`config.mk`:
```
export PLATFORM = ihp-sg13g2
export DESIGN_NAME = frame_buffers_ring_controller
export DESIGN_NICKNAME = d
export VERILOG_FILES = /design/src/rtl/frame_buffers_ring_controller.sv
export SDC_FILE = /design/constraint.sdc
export NUM_CORES = 1
export LEC_CHECK = 0
export CAP_MARGIN = 20
export CORE_MARGIN = 24
export CORE_UTILIZATION = 32
export DETAILED_ROUTE_END_ITERATION = 6
export DONT_BUFFER_PORTS = 1
export GPL_TIMING_DRIVEN = 0
export HOLD_SLACK_MARGIN = 0.08
export SLEW_MARGIN = 20
export SYNTH_ARGS = -nofsm -noshare
export SYNTH_HDL_FRONTEND = slang
export SYNTH_SLANG_ARGS = --single-unit
```
`constraint.sdc`:
```
create_clock -name i_clk -period 1.2 [get_ports i_clk]
set_clock_uncertainty 0.15 [all_clocks]
set_input_delay 0.06 -clock i_clk [delete_from_list [all_inputs] [get_ports i_clk]]
set_output_delay 0.06 -clock i_clk [all_outputs]
set_load 0.01 [all_outputs]
```
`src/rtl/frame_buffers_ring_controller.sv`:
```
// frame_buffers_ring_controller
//   Ownership controller for NUM_BUFFERS frame buffers shared between the
//   rasteriser (writes the target) and display scan-out (reads the source).
//   Completed frames wait in an in-order ready queue of depth NUM_BUFFERS-2.
//   With MAILBOX=1 the rasteriser never stalls: when no buffer is free it
//   recycles the oldest queued frame. With MAILBOX=0 it stalls until a
//   display swap frees a buffer.
// Ports:
//   i_clk, i_arst_n               clock, async active-low reset
//   i_raster_in_progress          high while the target is being drawn
//   i_frame_buffer_swap_allowed   high during vblank
//   o_new_frame                   fresh target handed out, raster not started
//   o_rasterization_target        buffer index the rasteriser writes
//   o_display_source              buffer index scan-out reads
//   o_frames_pending              ready-queue occupancy
//   o_stalled                     completed frame has nowhere to go
//   o_frame_dropped               one-cycle pulse on mailbox recycling
module frame_buffers_ring_controller #(
  parameter int NUM_BUFFERS = 3,
  parameter bit MAILBOX     = 1'b1,
  localparam int IDX_W      = (NUM_BUFFERS > 2) ? $clog2(NUM_BUFFERS) : 1
) (
  input  logic             i_clk,
  input  logic             i_arst_n,
  input  logic             i_raster_in_progress,
  input  logic             i_frame_buffer_swap_allowed,
  output logic             o_new_frame,
  output logic [IDX_W-1:0] o_rasterization_target,
  output logic [IDX_W-1:0] o_display_source,
  output logic [IDX_W:0]   o_frames_pending,
  output logic             o_stalled,
  output logic             o_frame_dropped
);

  localparam int Q  = NUM_BUFFERS - 2;
  localparam int QD = (Q > 0) ? Q : 1;
  // buffers 2..N-1 start free; 0 is displayed, 1 is the first target
  localparam logic [NUM_BUFFERS-1:0] FREE_RST = ~(NUM_BUFFERS'(3));

  typedef enum logic [2:0] {
    FRAME_READY        = 3'b001,
    RASTER_IN_PROGRESS = 3'b010,
    FRAME_FINISHED     = 3'b100
  } state_t;

  state_t                 state, n_state;
  logic [IDX_W-1:0]       tgt, n_tgt, disp, n_disp, sel;
  logic [IDX_W-1:0]       q [QD];
  logic [IDX_W-1:0]       n_q [QD];
  logic [IDX_W:0]         cnt, n_cnt;
  logic [NUM_BUFFERS-1:0] free, n_free;
  logic                   drop, n_drop;

  always_ff @(posedge i_clk or negedge i_arst_n) begin
    if (!i_arst_n) begin
      state <= FRAME_READY;
      tgt   <= IDX_W'(1);
      disp  <= '0;
      cnt   <= '0;
      free  <= FREE_RST;
      drop  <= 1'b0;
      for (int i = 0; i < QD; i++) q[i] <= '0;
    end else begin
      state <= n_state;
      tgt   <= n_tgt;
      disp  <= n_disp;
      cnt   <= n_cnt;
      free  <= n_free;
      drop  <= n_drop;
      for (int i = 0; i < QD; i++) q[i] <= n_q[i];
    end
  end

  always_comb begin
    n_state = state;
    n_tgt   = tgt;
    n_disp  = disp;
    n_cnt   = cnt;
    n_free  = free;
    n_drop  = 1'b0;
    sel     = '0;
    for (int i = 0; i < QD; i++) n_q[i] = q[i];

    // Ordinary vblank swap: applied before any raster completion in the same
    // cycle so the buffer it frees can take the completing frame.
    if (state != FRAME_FINISHED && i_frame_buffer_swap_allowed && cnt != '0) begin
      n_disp       = q[0];
      n_free[disp] = 1'b1;
      for (int i = 0; i < QD - 1; i++) n_q[i] = n_q[i+1];
      n_cnt = cnt - 1'b1;
    end

    case (state)
      FRAME_READY: begin
        if (i_raster_in_progress) n_state = RASTER_IN_PROGRESS;
      end
      RASTER_IN_PROGRESS: begin
        if (!i_raster_in_progress) begin
          if (|n_free) begin
            for (int i = NUM_BUFFERS - 1; i >= 0; i--)
              if (n_free[i]) sel = IDX_W'(i);
            for (int i = 0; i < QD; i++)
              if ((IDX_W+1)'(i) == n_cnt) n_q[i] = tgt;
            n_cnt       = n_cnt + 1'b1;
            n_tgt       = sel;
            n_free[sel] = 1'b0;
            n_state     = FRAME_READY;
          end else if (MAILBOX && Q > 0) begin
            // no free buffer means the queue is full: recycle its head and
            // append the new frame at the tail
            n_tgt = n_q[0];
            for (int i = 0; i < QD - 1; i++) n_q[i] = n_q[i+1];
            n_q[QD-1] = tgt;
            n_drop    = 1'b1;
            n_state   = FRAME_READY;
          end else begin
            n_state = FRAME_FINISHED;
          end
        end
      end
      FRAME_FINISHED: begin
        // the old display becomes the next target directly; it never
        // passes through the free set
        if (i_frame_buffer_swap_allowed && (Q == 0 || cnt != '0)) begin
          n_tgt   = disp;
          n_state = FRAME_READY;
          if (Q == 0) begin
            n_disp = tgt;
          end else begin
            n_disp = q[0];
            for (int i = 0; i < QD - 1; i++) n_q[i] = n_q[i+1];
            for (int i = 0; i < QD; i++)
              if ((IDX_W+1)'(i) == cnt - 1'b1) n_q[i] = tgt;
          end
        end
      end
      default: n_state = FRAME_READY;
    endcase
  end

  assign o_new_frame            = (state == FRAME_READY);
  assign o_stalled              = (state == FRAME_FINISHED);
  assign o_rasterization_target = tgt;
  assign o_display_source       = disp;
  assign o_frames_pending       = cnt;
  assign o_frame_dropped        = drop;

endmodule

```
# ---- After elaboration in Yosys (flattened, before gate mapping)
# Cells that the tools add are included.
dict set report totals {
  regBits 16
  input_bits 4
  output_inout_bits 10
  wordCells 76
}
dict set report op_classes {
  addsub 2
  order_cmp 4
  eq_ne 9
  muxes 38
  bitwise 3
  n_reduce_logical 13
}
# operator n
set ops {}
lappend ops {{2-bit 2-to-1 mux} 17}
lappend ops {{3-bit 2-to-1 mux} 11}
lappend ops {{3-bit one-hot mux with 3 select lines} 1}
lappend ops {{2-bit one-hot mux with 2 select lines} 2}
lappend ops {{3-bit logical NOT} 2}
lappend ops {{2-bit by 3-bit < comparator with 1-bit output (second input constant)} 2}
lappend ops {{3-bit != test (second input constant)} 2}
lappend ops {{3-bit AND reduction} 2}
lappend ops {{1-bit logical AND} 5}
lappend ops {{1-bit 2-to-1 mux} 5}
lappend ops {{5-bit AND reduction} 1}
lappend ops {{1-bit demux with 2-bit select} 2}
lappend ops {{2-bit by 1-bit >= comparator with 1-bit output (second input constant)} 2}
lappend ops {{2-bit by 1-bit != test with 1-bit output (second input constant)} 2}
lappend ops {{2-bit != test (second input constant)} 2}
lappend ops {{3-bit by 1-bit adder with 3-bit output (second input constant)} 1}
lappend ops {{3-bit bitwise AND} 1}
lappend ops {{3-bit by 1-bit equality test with 1-bit output (second input constant)} 1}
lappend ops {{3-bit by 2-bit equality test with 1-bit output (second input constant)} 1}
lappend ops {{3-bit equality test (second input constant)} 1}
lappend ops {{3-bit inverter} 1}
lappend ops {{3-bit bitwise OR} 1}
lappend ops {{3-bit nonzero test} 1}
lappend ops {{3-bit OR reduction} 1}
lappend ops {{2 further kinds} 2}

# ---- Longest topological paths before layout
# Gate-level depths: netlist of run 1.
dict set report logic_depth {
  ltp_word 21
  ltp_mapped 5
  ltp_nobuf 5
}

# ---- Worst setup path after synthesis of run 1
# OpenSTA, ideal clock, no wires.
dict set report synth_path {
  path_kind {reg2reg}
  from {reg cnt[1] (netlist: o_frames_pending[1])}
  to {reg cnt[1] (netlist: o_frames_pending[1])}
  setup_time_ps 133
  arrival_time_ps 853
  required_time_ps 917
  path_slack_ps 63
  stages_incl_launch_ff 6
  synth_period_minus_slack_ps 1137
  path_cell_list {dfrbpq_1 nor3_2 nand3b_1 a21oi_2 a21o_1 nand4_1}
}
dict set report synth_via {
  elab_chain_cells 7
}
# element line_no
set synth_rtl {}
lappend synth_rtl {{start, declared} 50} ;# logic [IDX_W:0] cnt, n_cnt;
lappend synth_rtl {{start signal, assigned} 67} ;# cnt <= n_cnt;
lappend synth_rtl {{branches (longest 6 deep; another with 3-bit by 1-bit subtractor with 3-bit output)} --}
lappend synth_rtl {{3-bit 2-to-1 mux (*)} 93} ;# case (state)
lappend synth_rtl {{net n_cnt[1]} 50}
# Mark *: on every way through the listed nets, which the timed path passes.
# A chain may end at the register's enable or synchronous reset.

# ---- Final worst setup path of run 1
dict set report layout_path {
  from {reg cnt[1] (netlist: o_frames_pending[1])}
  to {reg tgt[1] (netlist: o_rasterization_target[1])}
}
dict set report layout_via {
  elab_chain_cells 12
}
# element line_no
set layout_rtl {}
lappend layout_rtl {{3-bit nonzero test (*)} {86, 124}}
lappend layout_rtl {{1-bit logical AND} 86} ;# if (state != FRAME_FINISHED && i_frame_buffer_swap_allowed && cnt != '0) begin
lappend layout_rtl {{3-bit 2-to-1 mux} 86}
lappend layout_rtl {{2-bit 2-to-1 mux (3 in series)} 101} ;# if (n_free[i]) sel = IDX_W'(i);
lappend layout_rtl {{2-bit 2-to-1 mux} 99} ;# if (|n_free) begin
lappend layout_rtl {{2-bit 2-to-1 mux} 98} ;# if (!i_raster_in_progress) begin
lappend layout_rtl {{2-bit 2-to-1 mux} 93}
lappend layout_rtl {{2-bit 2-to-1 mux} 99}
lappend layout_rtl {{2-bit 2-to-1 mux} 98}
lappend layout_rtl {{2-bit one-hot mux with 2 select lines} 93}
lappend layout_rtl {{end signal, assigned} 65} ;# tgt <= n_tgt;
lappend layout_rtl {{end, declared} 47} ;# logic [IDX_W-1:0] tgt, n_tgt, disp, n_disp, sel;
# Every way passes the cells marked *; elsewhere a longest branch is shown, timed or not. The select of a mux whose other input is x is not followed.

==> results by group, run 1 <==
GRT
  • Global routing Metal3 resource utilization: 5.09%
  • Metal4 global-route usage: 0%
  • GR peak layer: Metal2
  • Largest net degree at the start of global routing: 16
  • Metal2 capacity usage during global routing: 6.97%
  • All-Layer GR Usage: 2.96%
  • Vias in the first global route: 631
  • First-pass GRT wire length: 4020 microns
  • Initial antenna violation count: 0
  • Total congestion overflow: 0

Cells and area
  • Ratio of cells with drive above 1 in the final layout: 15.5%
  • Syn-to-layout area delta: 14.7%
  • Number of antenna repair diodes: 0
  • Final-layout fill cell count: 283
  • Net count of the finished layout: 108

Clock network
  • Master cell of the clock root buffer: sg13g2_buf_2
  • # H-tree levels: 2
  • Clock transition time at the flip-flop clock pins of the worst setup and hold paths: 0.05 ns
  • CTS tree: done
  • CTS sink count: 15
  • Cts bufs inserted: 5
  • Worst skew pair latency: 0.19 ns
  • Clock tree buffer depth: 2

Logic synthesis
  • Avg Inst Size Synth: 17.2 sq um
  • Number of synthesized register bits: 15
  • Count leader, synth: sg13g2_dfrbpq_1
  • Synthesis warning total: 1
  • Cell area after synthesis: 0.00143 sq mm
  • Sequential element share of the synthesized area: 51.4%
  • Main flop type after synthesis: sg13g2_dfrbpq_1
  • Cell types with the largest area share after synthesis: sg13g2_dfrbpq_1 51%, sg13g2_mux2_1 6.3%, sg13g2_a21oi_1 5.1%, sg13g2_nand2_1 3.6%, sg13g2_nor3_1 3.2%
  • Unique masters post-synth: 30
  • Synth cell count leaders: 15 x sg13g2_dfrbpq_1, 8 x sg13g2_a21oi_1, 7 x sg13g2_nand2_1
  • Cell type with the largest total area after synthesis: sg13g2_dfrbpq_1
  • Post-synthesis cell count: 83
  • Synthesized netlist net count: 87
  • Area fraction of the dominant cell type after synthesis: 51.4%

Power
  • PwrDens: 939 mW/mm^2
  • Leak pwr: 169 nW
  • IR Drop Worst-Case VDD: 5.16 mV

Floorplanning
  • Chip Height: 115 microns
  • Count of standard-cell rows: 17
  • Top-level I/O count: 14
  • Die ar.: 0.0132 sq mm
  • Well-Tap Cells: 0
  • Starting density of the core: 33.3%
  • Horiz. Die Dim: 115 microns
  • Core area: 0.00429 sq mm

Hold path
  • Worst min-delay path startpoint: o_rasterization_target[0]
  • WHS Endpoint: o_rasterization_target[0]
  • Min-delay worst type: reg -> reg
  • Hold path depth: 2

STA
  • PnR worst setup slack: -0.0223 ns
  • Slew of the pin with the lowest slew margin: 0.266 ns
  • Fin crit period: 1.22 ns
  • Number of max-fanout violations in the final report: 0
  • Unrepaired setup endpoints after global routing: yes
  • Worst Hold Slack: 0.149 ns
  • Max Freq: 0.818 GHz
  • Final count of hold timing violations: 0
  • Final period util: 102%
  • Max-slew violation count: 0
  • Setup violations, final: 1
  • Slew Limit Headroom: 89.4%

Worst setup path
  • Required time of the critical path: 1.12 ns
  • Startpoint type of the worst setup path: register
  • Count of cells along the worst register-to-register path: 6
  • Data arrival time of the worst path: 1.14 ns
  • Peak fanout along the critical path: 4
  • Worst reg2reg startpoint: o_frames_pending[1]
  • Reg-to-reg endpoint: o_rasterization_target[1]
  • Flop2flop setup slack: -0.02 ns
  • Nature of the critical path endpoint: register
  • Category of the critical setup timing path: reg -> reg

Place
  • DPL Wire Length: 1770 microns
  • # port buffers: 0
  • Worst setup slack before clock tree synthesis: -0.186 ns
  • Final weighted congestion in routability-driven placement: 0.476

Outcome
  • Violations in the final reports: negative setup slack
  • Outcome: finished with violations

Route
  • Vias per std cell: 6.41
  • DRT Pass-1 Iters: 4
  • Antenna Violating Nets Remaining: 0
  • Overall via count from detail_route: 660
  • Drt initial violations: 61
  • Drc violations: 0
  • Drt wl/cell: 25.3 microns
  • Routed wire length: 2610 microns

Run
  • Maxcap violations: 0
[area by class of cell]
class | instances | area [sq um] | area share [%]
Clock buffer | 5 | 45.4 | 2.77
Buffer | 1 | 7.26 | 0.442
Clock inverter | 1 | 5.44 | 0.332
Sequential cell | 15 | 740 | 45.1
Timing Repair Buffer | 14 | 154 | 9.40
Multi-Input combinational cell | 60 | 648 | 39.5
Tie cell | 1 | 7.26 | 0.442
Inverter | 6 | 32.7 | 1.99
[metrics by stage]
step	util [%]	cells	TNS (ns)	cell area (sq um)	power (mW)
after floorplan	-	83	0	1430	1.23
after global placement	33.3	83	-0.278	1430	1.31
after detailed placement	33.5	84	-0.886	1440	1.31
after CTS	37.7	100	0	1620	1.54
after global routing	38.3	103	-0.450	1640	1.62
final	38.3	103	-0.0223	1640	1.54
[flip-flops by register name, summed over array words and instances (netlist names)]
register and count:
free 3, o_frames_pending 3, o_display_source 2, o_rasterization_target 2, q 2, state 2, o_frame_dropped 1
[per-layer routing]
metal	up-vias	share of wire, %	routed length, microns
Metal5	-	0	0
Metal2	311	48	1260
Metal3	10	49	1280
Metal1	339	-	-
Metal4	0	2.4	63
[how the worst max path moves through the flow]
stage / startpoint / endpoint / slack (ns) / cells past startpoint
floorplan: o_frames_pending[1] / o_frames_pending[1] / 0.06 / 5
CTS: o_frames_pending[1] / o_rasterization_target[1] / 0.004 / 6
detailed placement: o_frames_pending[1] / o_frames_pending[1] / -0.19 / 6
global route: o_frames_pending[1] / o_frames_pending[2] / -0.10 / 6
global placement: o_frames_pending[1] / o_frames_pending[1] / -0.10 / 5
finish: o_frames_pending[1] / o_rasterization_target[1] / -0.02 / 6
[cell usage in the layout (no fill, tap or decap)]
cell,n
sg13g2_nand2_1,7
sg13g2_buf_2,5
sg13g2_nor2b_1,1
sg13g2_mux2_1,5
sg13g2_or2_2,1
sg13g2_o21ai_1,4
sg13g2_dfrbpq_1,12
sg13g2_inv_1,7
sg13g2_nor2_1,5
sg13g2_nand3b_1,2
sg13g2_nor3_1,5
sg13g2_a21o_1,2
sg13g2_nor3_2,1
sg13g2_nand3_1,1
sg13g2_nand2b_2,2
sg13g2_nor4_1,1
sg13g2_dfrbpq_2,3
sg13g2_a221oi_1,2
sg13g2_tielo,1
sg13g2_and2_1,2
sg13g2_nand2b_1,1
sg13g2_a22oi_1,1
sg13g2_a21oi_2,1
sg13g2_or2_1,1
sg13g2_xor2_1,1
sg13g2_buf_8,1
sg13g2_buf_1,10
sg13g2_dlygate4sd3_1,4
sg13g2_and3_1,2
sg13g2_nand4_1,1
sg13g2_or3_2,1
sg13g2_a21oi_1,8
sg13g2_nand2_2,1
sg13g2_or3_1,1
[repair_timing]
action / in CTS / in global routing
hold endpoints to repair: 28 / 0
endpoints found under the setup margin: 9 / 7
setup buffers: 6 / 1
gates resized for setup: 6 / 0
pin swaps: 3 / 2
hold buffers: 4 / 0
[worst max-delay path, stage by stage, from the launching register on]
cell             delay (ns)
sg13g2_dfrbpq_2        0.23
sg13g2_buf_8           0.09
sg13g2_nor3_2          0.04
sg13g2_nor3_1          0.23
sg13g2_nor3_1          0.08
sg13g2_nor4_1          0.15
sg13g2_mux2_1          0.13
[power breakdown]
part | switching, mW | internal (mW)
logic | 0.141 | 0.164
registers | 0.139 | 0.898
clock network | 0.114 | 0.0847
total | 0.393 | 1.15
[kinds of logic after synthesis]
group | share of synthesized area, %
other cells | 0.508
flops | 51.4
compound gates | 13.2
buf+inv | 2.79
simple gates | 24.7
mux | 6.35
xor+xnor | 1.02
Power figures use the tool's default switching activity.
==> run 2, diff against run 1 <==
--- a/config.mk
+++ b/config.mk
@@ -5,6 +5,7 @@
 export SDC_FILE = /design/constraint.sdc
 export NUM_CORES = 1
 export LEC_CHECK = 0
+export ABC_AREA = 1
 export CAP_MARGIN = 20
 export CORE_MARGIN = 24
 export CORE_UTILIZATION = 32
==> run 2 against run 1 <==
The run ends with negative hold slack, negative setup slack unresolved. Power grew 3.1%. Wire length shrank 13%. Sequential share of layout area up 3.3 points. Sequential power down 6%. Fmax fell by 0.86%. Core utilization rose by 1.3 points. Hold slack got worse by 0.22 ns. Critical path type unchanged.
==> results by group, run 2 <==
Clock network
  • Clock transition time at the flip-flop clock pins of the worst setup and hold paths: 0.05 ns
  • Cts bufs inserted: 5
  • Number of buffers added to fix hold violations after cts: 4
  • CTS tree: done
  • Master cell of the clock root buffer: sg13g2_buf_2
  • Worst skew pair latency: 0.18 ns
  • CTS sink count: 15
  • Clock tree buffer depth: 2
  • # H-tree levels: 2

Worst setup path
  • Ordered cell list for the critical path: inv_4, nand2_2, nand2_2, buf_1, o21ai_1, buf_1, nand4_1, nand2_1
  • Required time of the critical path: 1.11 ns
  • Worst path slowest cell: sg13g2_dfrbpq_1
  • Crit path buf inv count: 3
  • Nature of the critical path endpoint: register
  • Data arrival time of the worst path: 1.14 ns
  • Peak fanout along the critical path: 6
  • Startpoint type of the worst setup path: register
  • Largest delay contributor family on the critical path: simple AND/OR/NAND/NOR gates
  • Category of the critical setup timing path: reg -> reg
  • Largest stage delay, worst path: 0.25 ns

Logic synthesis
  • Area fraction of the dominant cell type after synthesis: 55.8%
  • Cell type with the largest total area after synthesis: sg13g2_dfrbpq_1
  • Avg Inst Size Synth: 15.9 sq um
  • Post-synthesis cell count: 83
  • Number of synthesized register bits: 15
  • Count leader, synth: sg13g2_dfrbpq_1
  • Synth cell count leaders: 15 x sg13g2_dfrbpq_1, 12 x sg13g2_inv_1, 11 x sg13g2_nand2_1
  • Synthesized netlist net count: 87
  • Synthesis warning total: 1
  • Unique masters post-synth: 21
  • Cell types with the largest area share after synthesis: sg13g2_dfrbpq_1 56%, sg13g2_nand2_1 6.1%, sg13g2_o21ai_1 5.5%, sg13g2_inv_1 5.0%, sg13g2_nor2b_1 4.8%
  • Cell area after synthesis: 0.00132 sq mm
  • Main flop type after synthesis: sg13g2_dfrbpq_1
  • Sequential element share of the synthesized area: 55.8%

STA
  • Slew Limit Headroom: 90.9%
  • Fin crit period: 1.23 ns
  • Slew of the pin with the lowest slew margin: 0.228 ns
  • Max Freq: 0.811 GHz
  • Final count of hold timing violations: 3
  • Unrepaired setup endpoints after global routing: yes
  • Max-slew violation count: 0
  • Worst Hold Slack: -0.0727 ns
  • Number of max-fanout violations in the final report: 0
  • PnR worst setup slack: -0.0329 ns
  • Final period util: 103%
  • Final-layout setup total negative slack: -0.0825 ns
  • Setup violations, final: 4

Route
  • Metal3 wirelength from detailed routing: 978 microns
  • DRT Pass-1 Iters: 4
  • Vias per std cell: 5.40
  • Overall via count from detail_route: 567
  • Drc violations: 0
  • Drt initial violations: 40
  • Wl on Metal2: 1280 microns
  • Routed wire length: 2270 microns
  • Antenna Violating Nets Remaining: 0
  • Metal4 routed wirelength: 15 microns
  • Drt wl/cell: 21.6 microns
  • Top routing layer in use: Metal4

Outcome
  • Outcome: finished with violations
  • Violations in the final reports: negative hold slack, negative setup slack

Floorplanning
  • Core area: 0.00386 sq mm
  • Die ar.: 0.0126 sq mm
  • Chip Height: 112 microns
  • Well-Tap Cells: 0
  • Count of standard-cell rows: 16
  • Starting density of the core: 34.1%
  • Top-level I/O count: 14
  • Horiz. Die Dim: 112 microns

GRT
  • Largest net degree at the start of global routing: 16
  • First-pass GRT wire length: 3410 microns
  • Vias in the first global route: 556
  • Initial antenna violation count: 0
  • Total congestion overflow: 0
  • All-Layer GR Usage: 2.61%

Power
  • PwrDens: 1040 mW/mm^2
  • Leak pwr: 153 nW
  • Total power of the final layout: 1.59 mW
  • IR Drop Worst-Case VDD: 4.30 mV

Cells and area
  • Syn-to-layout area delta: 16.0%
  • Net count of the finished layout: 110
  • Final design area excluding fillers: 0.00153 sq mm
  • Ratio of cells with drive above 1 in the final layout: 18.1%
  • Number of antenna repair diodes: 0
  • Highest-count cells in the layout ignoring fill and taps: 13 x sg13g2_inv_1, 13 x sg13g2_buf_1, 12 x sg13g2_dfrbpq_1, 10 x sg13g2_nand2_1, 8 x sg13g2_o21ai_1

Place
  • Final weighted congestion in routability-driven placement: 0.490
  • # port buffers: 0
  • DPL Wire Length: 1550 microns
  • Placed inst area: 0.00132 sq mm

Run
  • Maxcap violations: 0

Hold path
  • Min-delay worst type: in -> reg
## run 2: cell count changes after synthesis, moves of 5 or more
cell / before / now
sg13g2_a21oi_1: 8 / 2
sg13g2_inv_1: 6 / 12
sg13g2_nor2b_1: 1 / 7
sg13g2_mux2_1: 5 / 0
sg13g2_nor3_1: 5 / 0
## run 2: layer usage
layer	up-vias	global-route usage, %
Metal5	-	0
Metal4	0	0
Metal3	4	4.23
Metal2	246	6.49
Metal1	317	-
## run 2: repair_timing
item / in CTS / in global routing
pin swaps: 1 / 6
endpoints found under the hold margin: 28 / 7
setup endpoints to repair: 4 / 9
resized for setup: 3 / 3
setup buffers: 3 / 8
## run 2: worst paths after layout
path / from / endpoint / slack (ns) / cells after the start
setup / recovery: o_frames_pending[2] / o_frames_pending[2] / -0.03 / 8
hold / removal: i_frame_buffer_swap_allowed / o_display_source[0] / -0.07 / 3
setup reg to reg: o_frames_pending[2] / o_frames_pending[2] / -0.03 / 8
hold reg to reg: q[0] / o_display_source[0] / 0.17 / 2
max in group asynchronous: i_arst_n / o_frames_pending[1] / 0.16 / 3
min in group asynchronous: i_arst_n / o_display_source[0] / 0.44 / 2
## run 2: tightest hold or removal path, delay by kind of cell
family                 cells  cell delay [ns]
AO/OA/AOI/OAI              1             0.05
AND/OR/NAND/NOR            1             0.05
buffers and inverters      1             0.08
## run 2: power breakdown
| group | total (mW) | internal [mW] | switching [mW] |
|---|---|---|---|
| Clock | 0.197 | 0.0848 | 0.112 |
| Combinational | 0.410 | 0.194 | 0.216 |
| Sequential | 0.980 | 0.903 | 0.0775 |
## run 2: metrics by stage
| stage | util [%] | hold slack, ns | setup slack (ns) | cells |
|---|---|---|---|---|
| 2_1_floorplan | - | 0.000128 | 0.0932 | 83 |
| 3_3_place_gp | 34.1 | 0.00202 | -0.0291 | 83 |
| 3_5_place_dp | 34.1 | 0.00377 | -0.0515 | 83 |
| 4_1_cts | 37.8 | -0.0157 | 0.000867 | 96 |
| 5_1_grt | 39.6 | -0.0833 | -0.116 | 105 |
| 6_report | 39.6 | -0.0727 | -0.0329 | 105 |
## run 2: area by class of cell
cell class | instances | area [sq um]
tie cells | 1 | 7.26
multi-input cells | 53 | 501
clock buffers | 5 | 45.4
plain buffers | 1 | 7.26
flip-flops and latches | 15 | 740
fillers | 250 | 2330
clock inverters | 1 | 5.44
inverters | 13 | 76.2
repair buffers | 16 | 145
## run 2: cell families (layout without fill, tap and decap cells)
kind of cell / Yosys count / count (layout) / share of synthesized area, %
other: 1 / 1 / 0.551
flip-flops: 15 / 15 / 55.8
AND/OR/NAND/NOR: 37 / 37 / 24.4
buffers and inverters: 14 / 36 / 6.34
XOR/XNOR: 1 / 1 / 1.10
AO/OA/AOI/OAI: 15 / 15 / 11.8
==> run 3, diff against run 2 <==
--- a/config.mk
+++ b/config.mk
@@ -13,7 +13,7 @@
 export DONT_BUFFER_PORTS = 1
 export GPL_TIMING_DRIVEN = 0
 export HOLD_SLACK_MARGIN = 0.08
-export SLEW_MARGIN = 20
+export REMOVE_ABC_BUFFERS = 1
 export SYNTH_ARGS = -nofsm -noshare
 export SYNTH_HDL_FRONTEND = slang
 export SYNTH_SLANG_ARGS = --single-unit
==> run 3 against run 2 <==
The run ends with negative hold slack unresolved. Combinational power fell by 2%. Count of clock-buffer cells in the layout stayed put. Fmax up 2.9%. Critical path depth increased by 1. First-iteration DRC count is 18% higher. Non-clock buffer count decreased by 2. Sequential share of layout area up 0.65 points. Hold slack improved by 0.029 ns. Critical path type unchanged. Largest power group unchanged.
==> results by group, run 3 (synthesized netlist as in run 2, its figures left out) <==
Outcome
  • Outcome: finished with violations
  • Violations in the final reports: negative hold slack

STA
  • Final period util: 99.8%
  • Setup violations, final: 0
  • Fin crit period: 1.20 ns
  • Final count of hold timing violations: 3
  • Slew of the pin with the lowest slew margin: 0.220 ns
  • Max Freq: 0.835 GHz
  • Final-layout setup total negative slack: 0 ns
  • Worst Hold Slack: -0.0440 ns
  • Number of max-fanout violations in the final report: 0
  • Max-slew violation count: 0
  • Unrepaired setup endpoints after global routing: yes
  • Slew Limit Headroom: 91.2%

Clock network
  • CTS sink count: 15
  • Clock tree buffer depth: 2
  • Clock transition time at the flip-flop clock pins of the worst setup and hold paths: 0.05 ns
  • CTS tree: done
  • Worst skew pair latency: 0.18 ns
  • # H-tree levels: 2
  • Master cell of the clock root buffer: sg13g2_buf_2
  • Number of buffers added to fix hold violations after cts: 2
  • Cts bufs inserted: 5

Hold path
  • Min-delay worst type: in -> reg
  • Worst min-delay path startpoint: i_frame_buffer_swap_allowed

Floorplanning
  • Chip Height: 112 microns
  • Well-Tap Cells: 0
  • Count of standard-cell rows: 16
  • Top-level I/O count: 14
  • Core area: 0.00386 sq mm
  • Starting density of the core: 34.1%
  • Horiz. Die Dim: 112 microns
  • Die ar.: 0.0126 sq mm

GRT
  • Largest net degree at the start of global routing: 16
  • Total congestion overflow: 0
  • Initial antenna violation count: 0
  • First-pass GRT wire length: 3360 microns
  • All-Layer GR Usage: 2.57%
  • Vias in the first global route: 566

Place
  • DPL Wire Length: 1550 microns
  • Inst Count DP: 82
  • Final weighted congestion in routability-driven placement: 0.485
  • # port buffers: 0

Worst setup path
  • Worst path slowest cell: sg13g2_dfrbpq_2
  • Worst setup path endpoint: q[1]
  • Largest delay contributor family on the critical path: simple AND/OR/NAND/NOR gates
  • Worst path depth: 9
  • Worst reg2reg startpoint: o_frames_pending[0]
  • Startpoint type of the worst setup path: register
  • Count of cells along the worst register-to-register path: 9
  • Ordered cell list for the critical path: nor2_2, nand2_2, nand3_1, nand2b_1, nor2_2, nand2_2, a21oi_2, nand2_1, o21ai_1
  • Category of the critical setup timing path: reg -> reg
  • Crit path buf inv count: 0
  • Nature of the critical path endpoint: register
  • Reg-to-reg endpoint: q[1]
  • Flop2flop setup slack: 0.002 ns
  • Data arrival time of the worst path: 1.10 ns
  • Peak fanout along the critical path: 5
  • Startpoint of the most critical setup path: o_frames_pending[0]
  • Largest stage delay, worst path: 0.22 ns
  • Required time of the critical path: 1.10 ns

Cells and area
  • Non-filler instance count after layout: 103
  • Number of antenna repair diodes: 0
  • Highest-count cells in the layout ignoring fill and taps: 12 x sg13g2_inv_1, 11 x sg13g2_buf_1, 10 x sg13g2_nand2_1, 10 x sg13g2_dfrbpq_1, 8 x sg13g2_o21ai_1
  • Most frequent standard cell in the layout excluding fill and tap cells: sg13g2_inv_1
  • Syn-to-layout area delta: 15.0%
  • Net count of the finished layout: 108
  • Ratio of cells with drive above 1 in the final layout: 23.3%

Route
  • Routed wire length: 2200 microns
  • Drc violations: 0
  • DRT Pass-1 Iters: 4
  • Drt initial violations: 47
  • Drt wl/cell: 21.3 microns
  • Overall via count from detail_route: 589
  • Vias per std cell: 5.72
  • Antenna Violating Nets Remaining: 0

Power
  • PwrDens: 1040 mW/mm^2
  • IR Drop Worst-Case VDD: 4.30 mV
  • Leak pwr: 153 nW

Run
  • Maxcap violations: 0
run 3: worst register-to-register path: cells and delay by family, from the launching register on:
family	cells	stage delay, ns
and+or+nand+nor	7	0.55
DFF	1	0.22
AOI/OAI and AO/OA	2	0.16
run 3: per-stage QoR:
step / total power [mW] / utilization, % / hold slack [ns] / worst slack [ns] / instance area, sq um
after floorplan: 1.22 / - / 0.000128 / 0.0932 / 1310
after CTS: 1.54 / 37.5 / -0.0537 / -0.0124 / 1450
after global placement: 1.28 / 33.9 / 0.00283 / -0.0348 / 1310
after detailed placement: 1.29 / 33.9 / 0.00452 / -0.0738 / 1310
final: 1.58 / 39.2 / -0.0440 / 0.00221 / 1520
after global routing: 1.68 / 39.2 / -0.0357 / -0.0836 / 1520
run 3: power by group:
part	switching (mW)	internal, mW	total (mW)
sequential	0.0759	0.906	0.982
clock	0.110	0.0847	0.195
combinational	0.222	0.180	0.403
total	0.409	1.17	1.58
run 3: how the worst min path moves through the flow:
stage	cells past startpoint	endpoint
after global placement	1	state[0]
after global routing	3	o_display_source[1]
after detailed placement	1	state[1]
after floorplan	1	state[0]
final	3	o_display_source[0]
after CTS	3	o_display_source[0]
run 3: area by class of cell:
type	count	area, sq um
Fill cell	245	2350
Sequential cell	15	744
Multi-Input combinational cell	53	504
Timing Repair Buffer	15	131
Inverter	13	78.0
Clock buffer	5	45.4
Tie cell	1	7.26
Clock inverter	1	5.44
run 3: what timing repair did:
action	4_1_cts	5_1_grt
setup buffers	6	5
endpoints found under the setup margin	5	8
endpoints found under the hold margin	28	7
pin swaps	6	8
gates resized for setup	3	7
run 3: routing by layer:
metal   up-vias  wire length [microns]  GRT usage, %
Metal1      313                      -             -
Metal3       17                    975          4.03
Metal5        -                      0             0
Metal2      259                   1150          6.52
Metal4        0                     73        0.0382
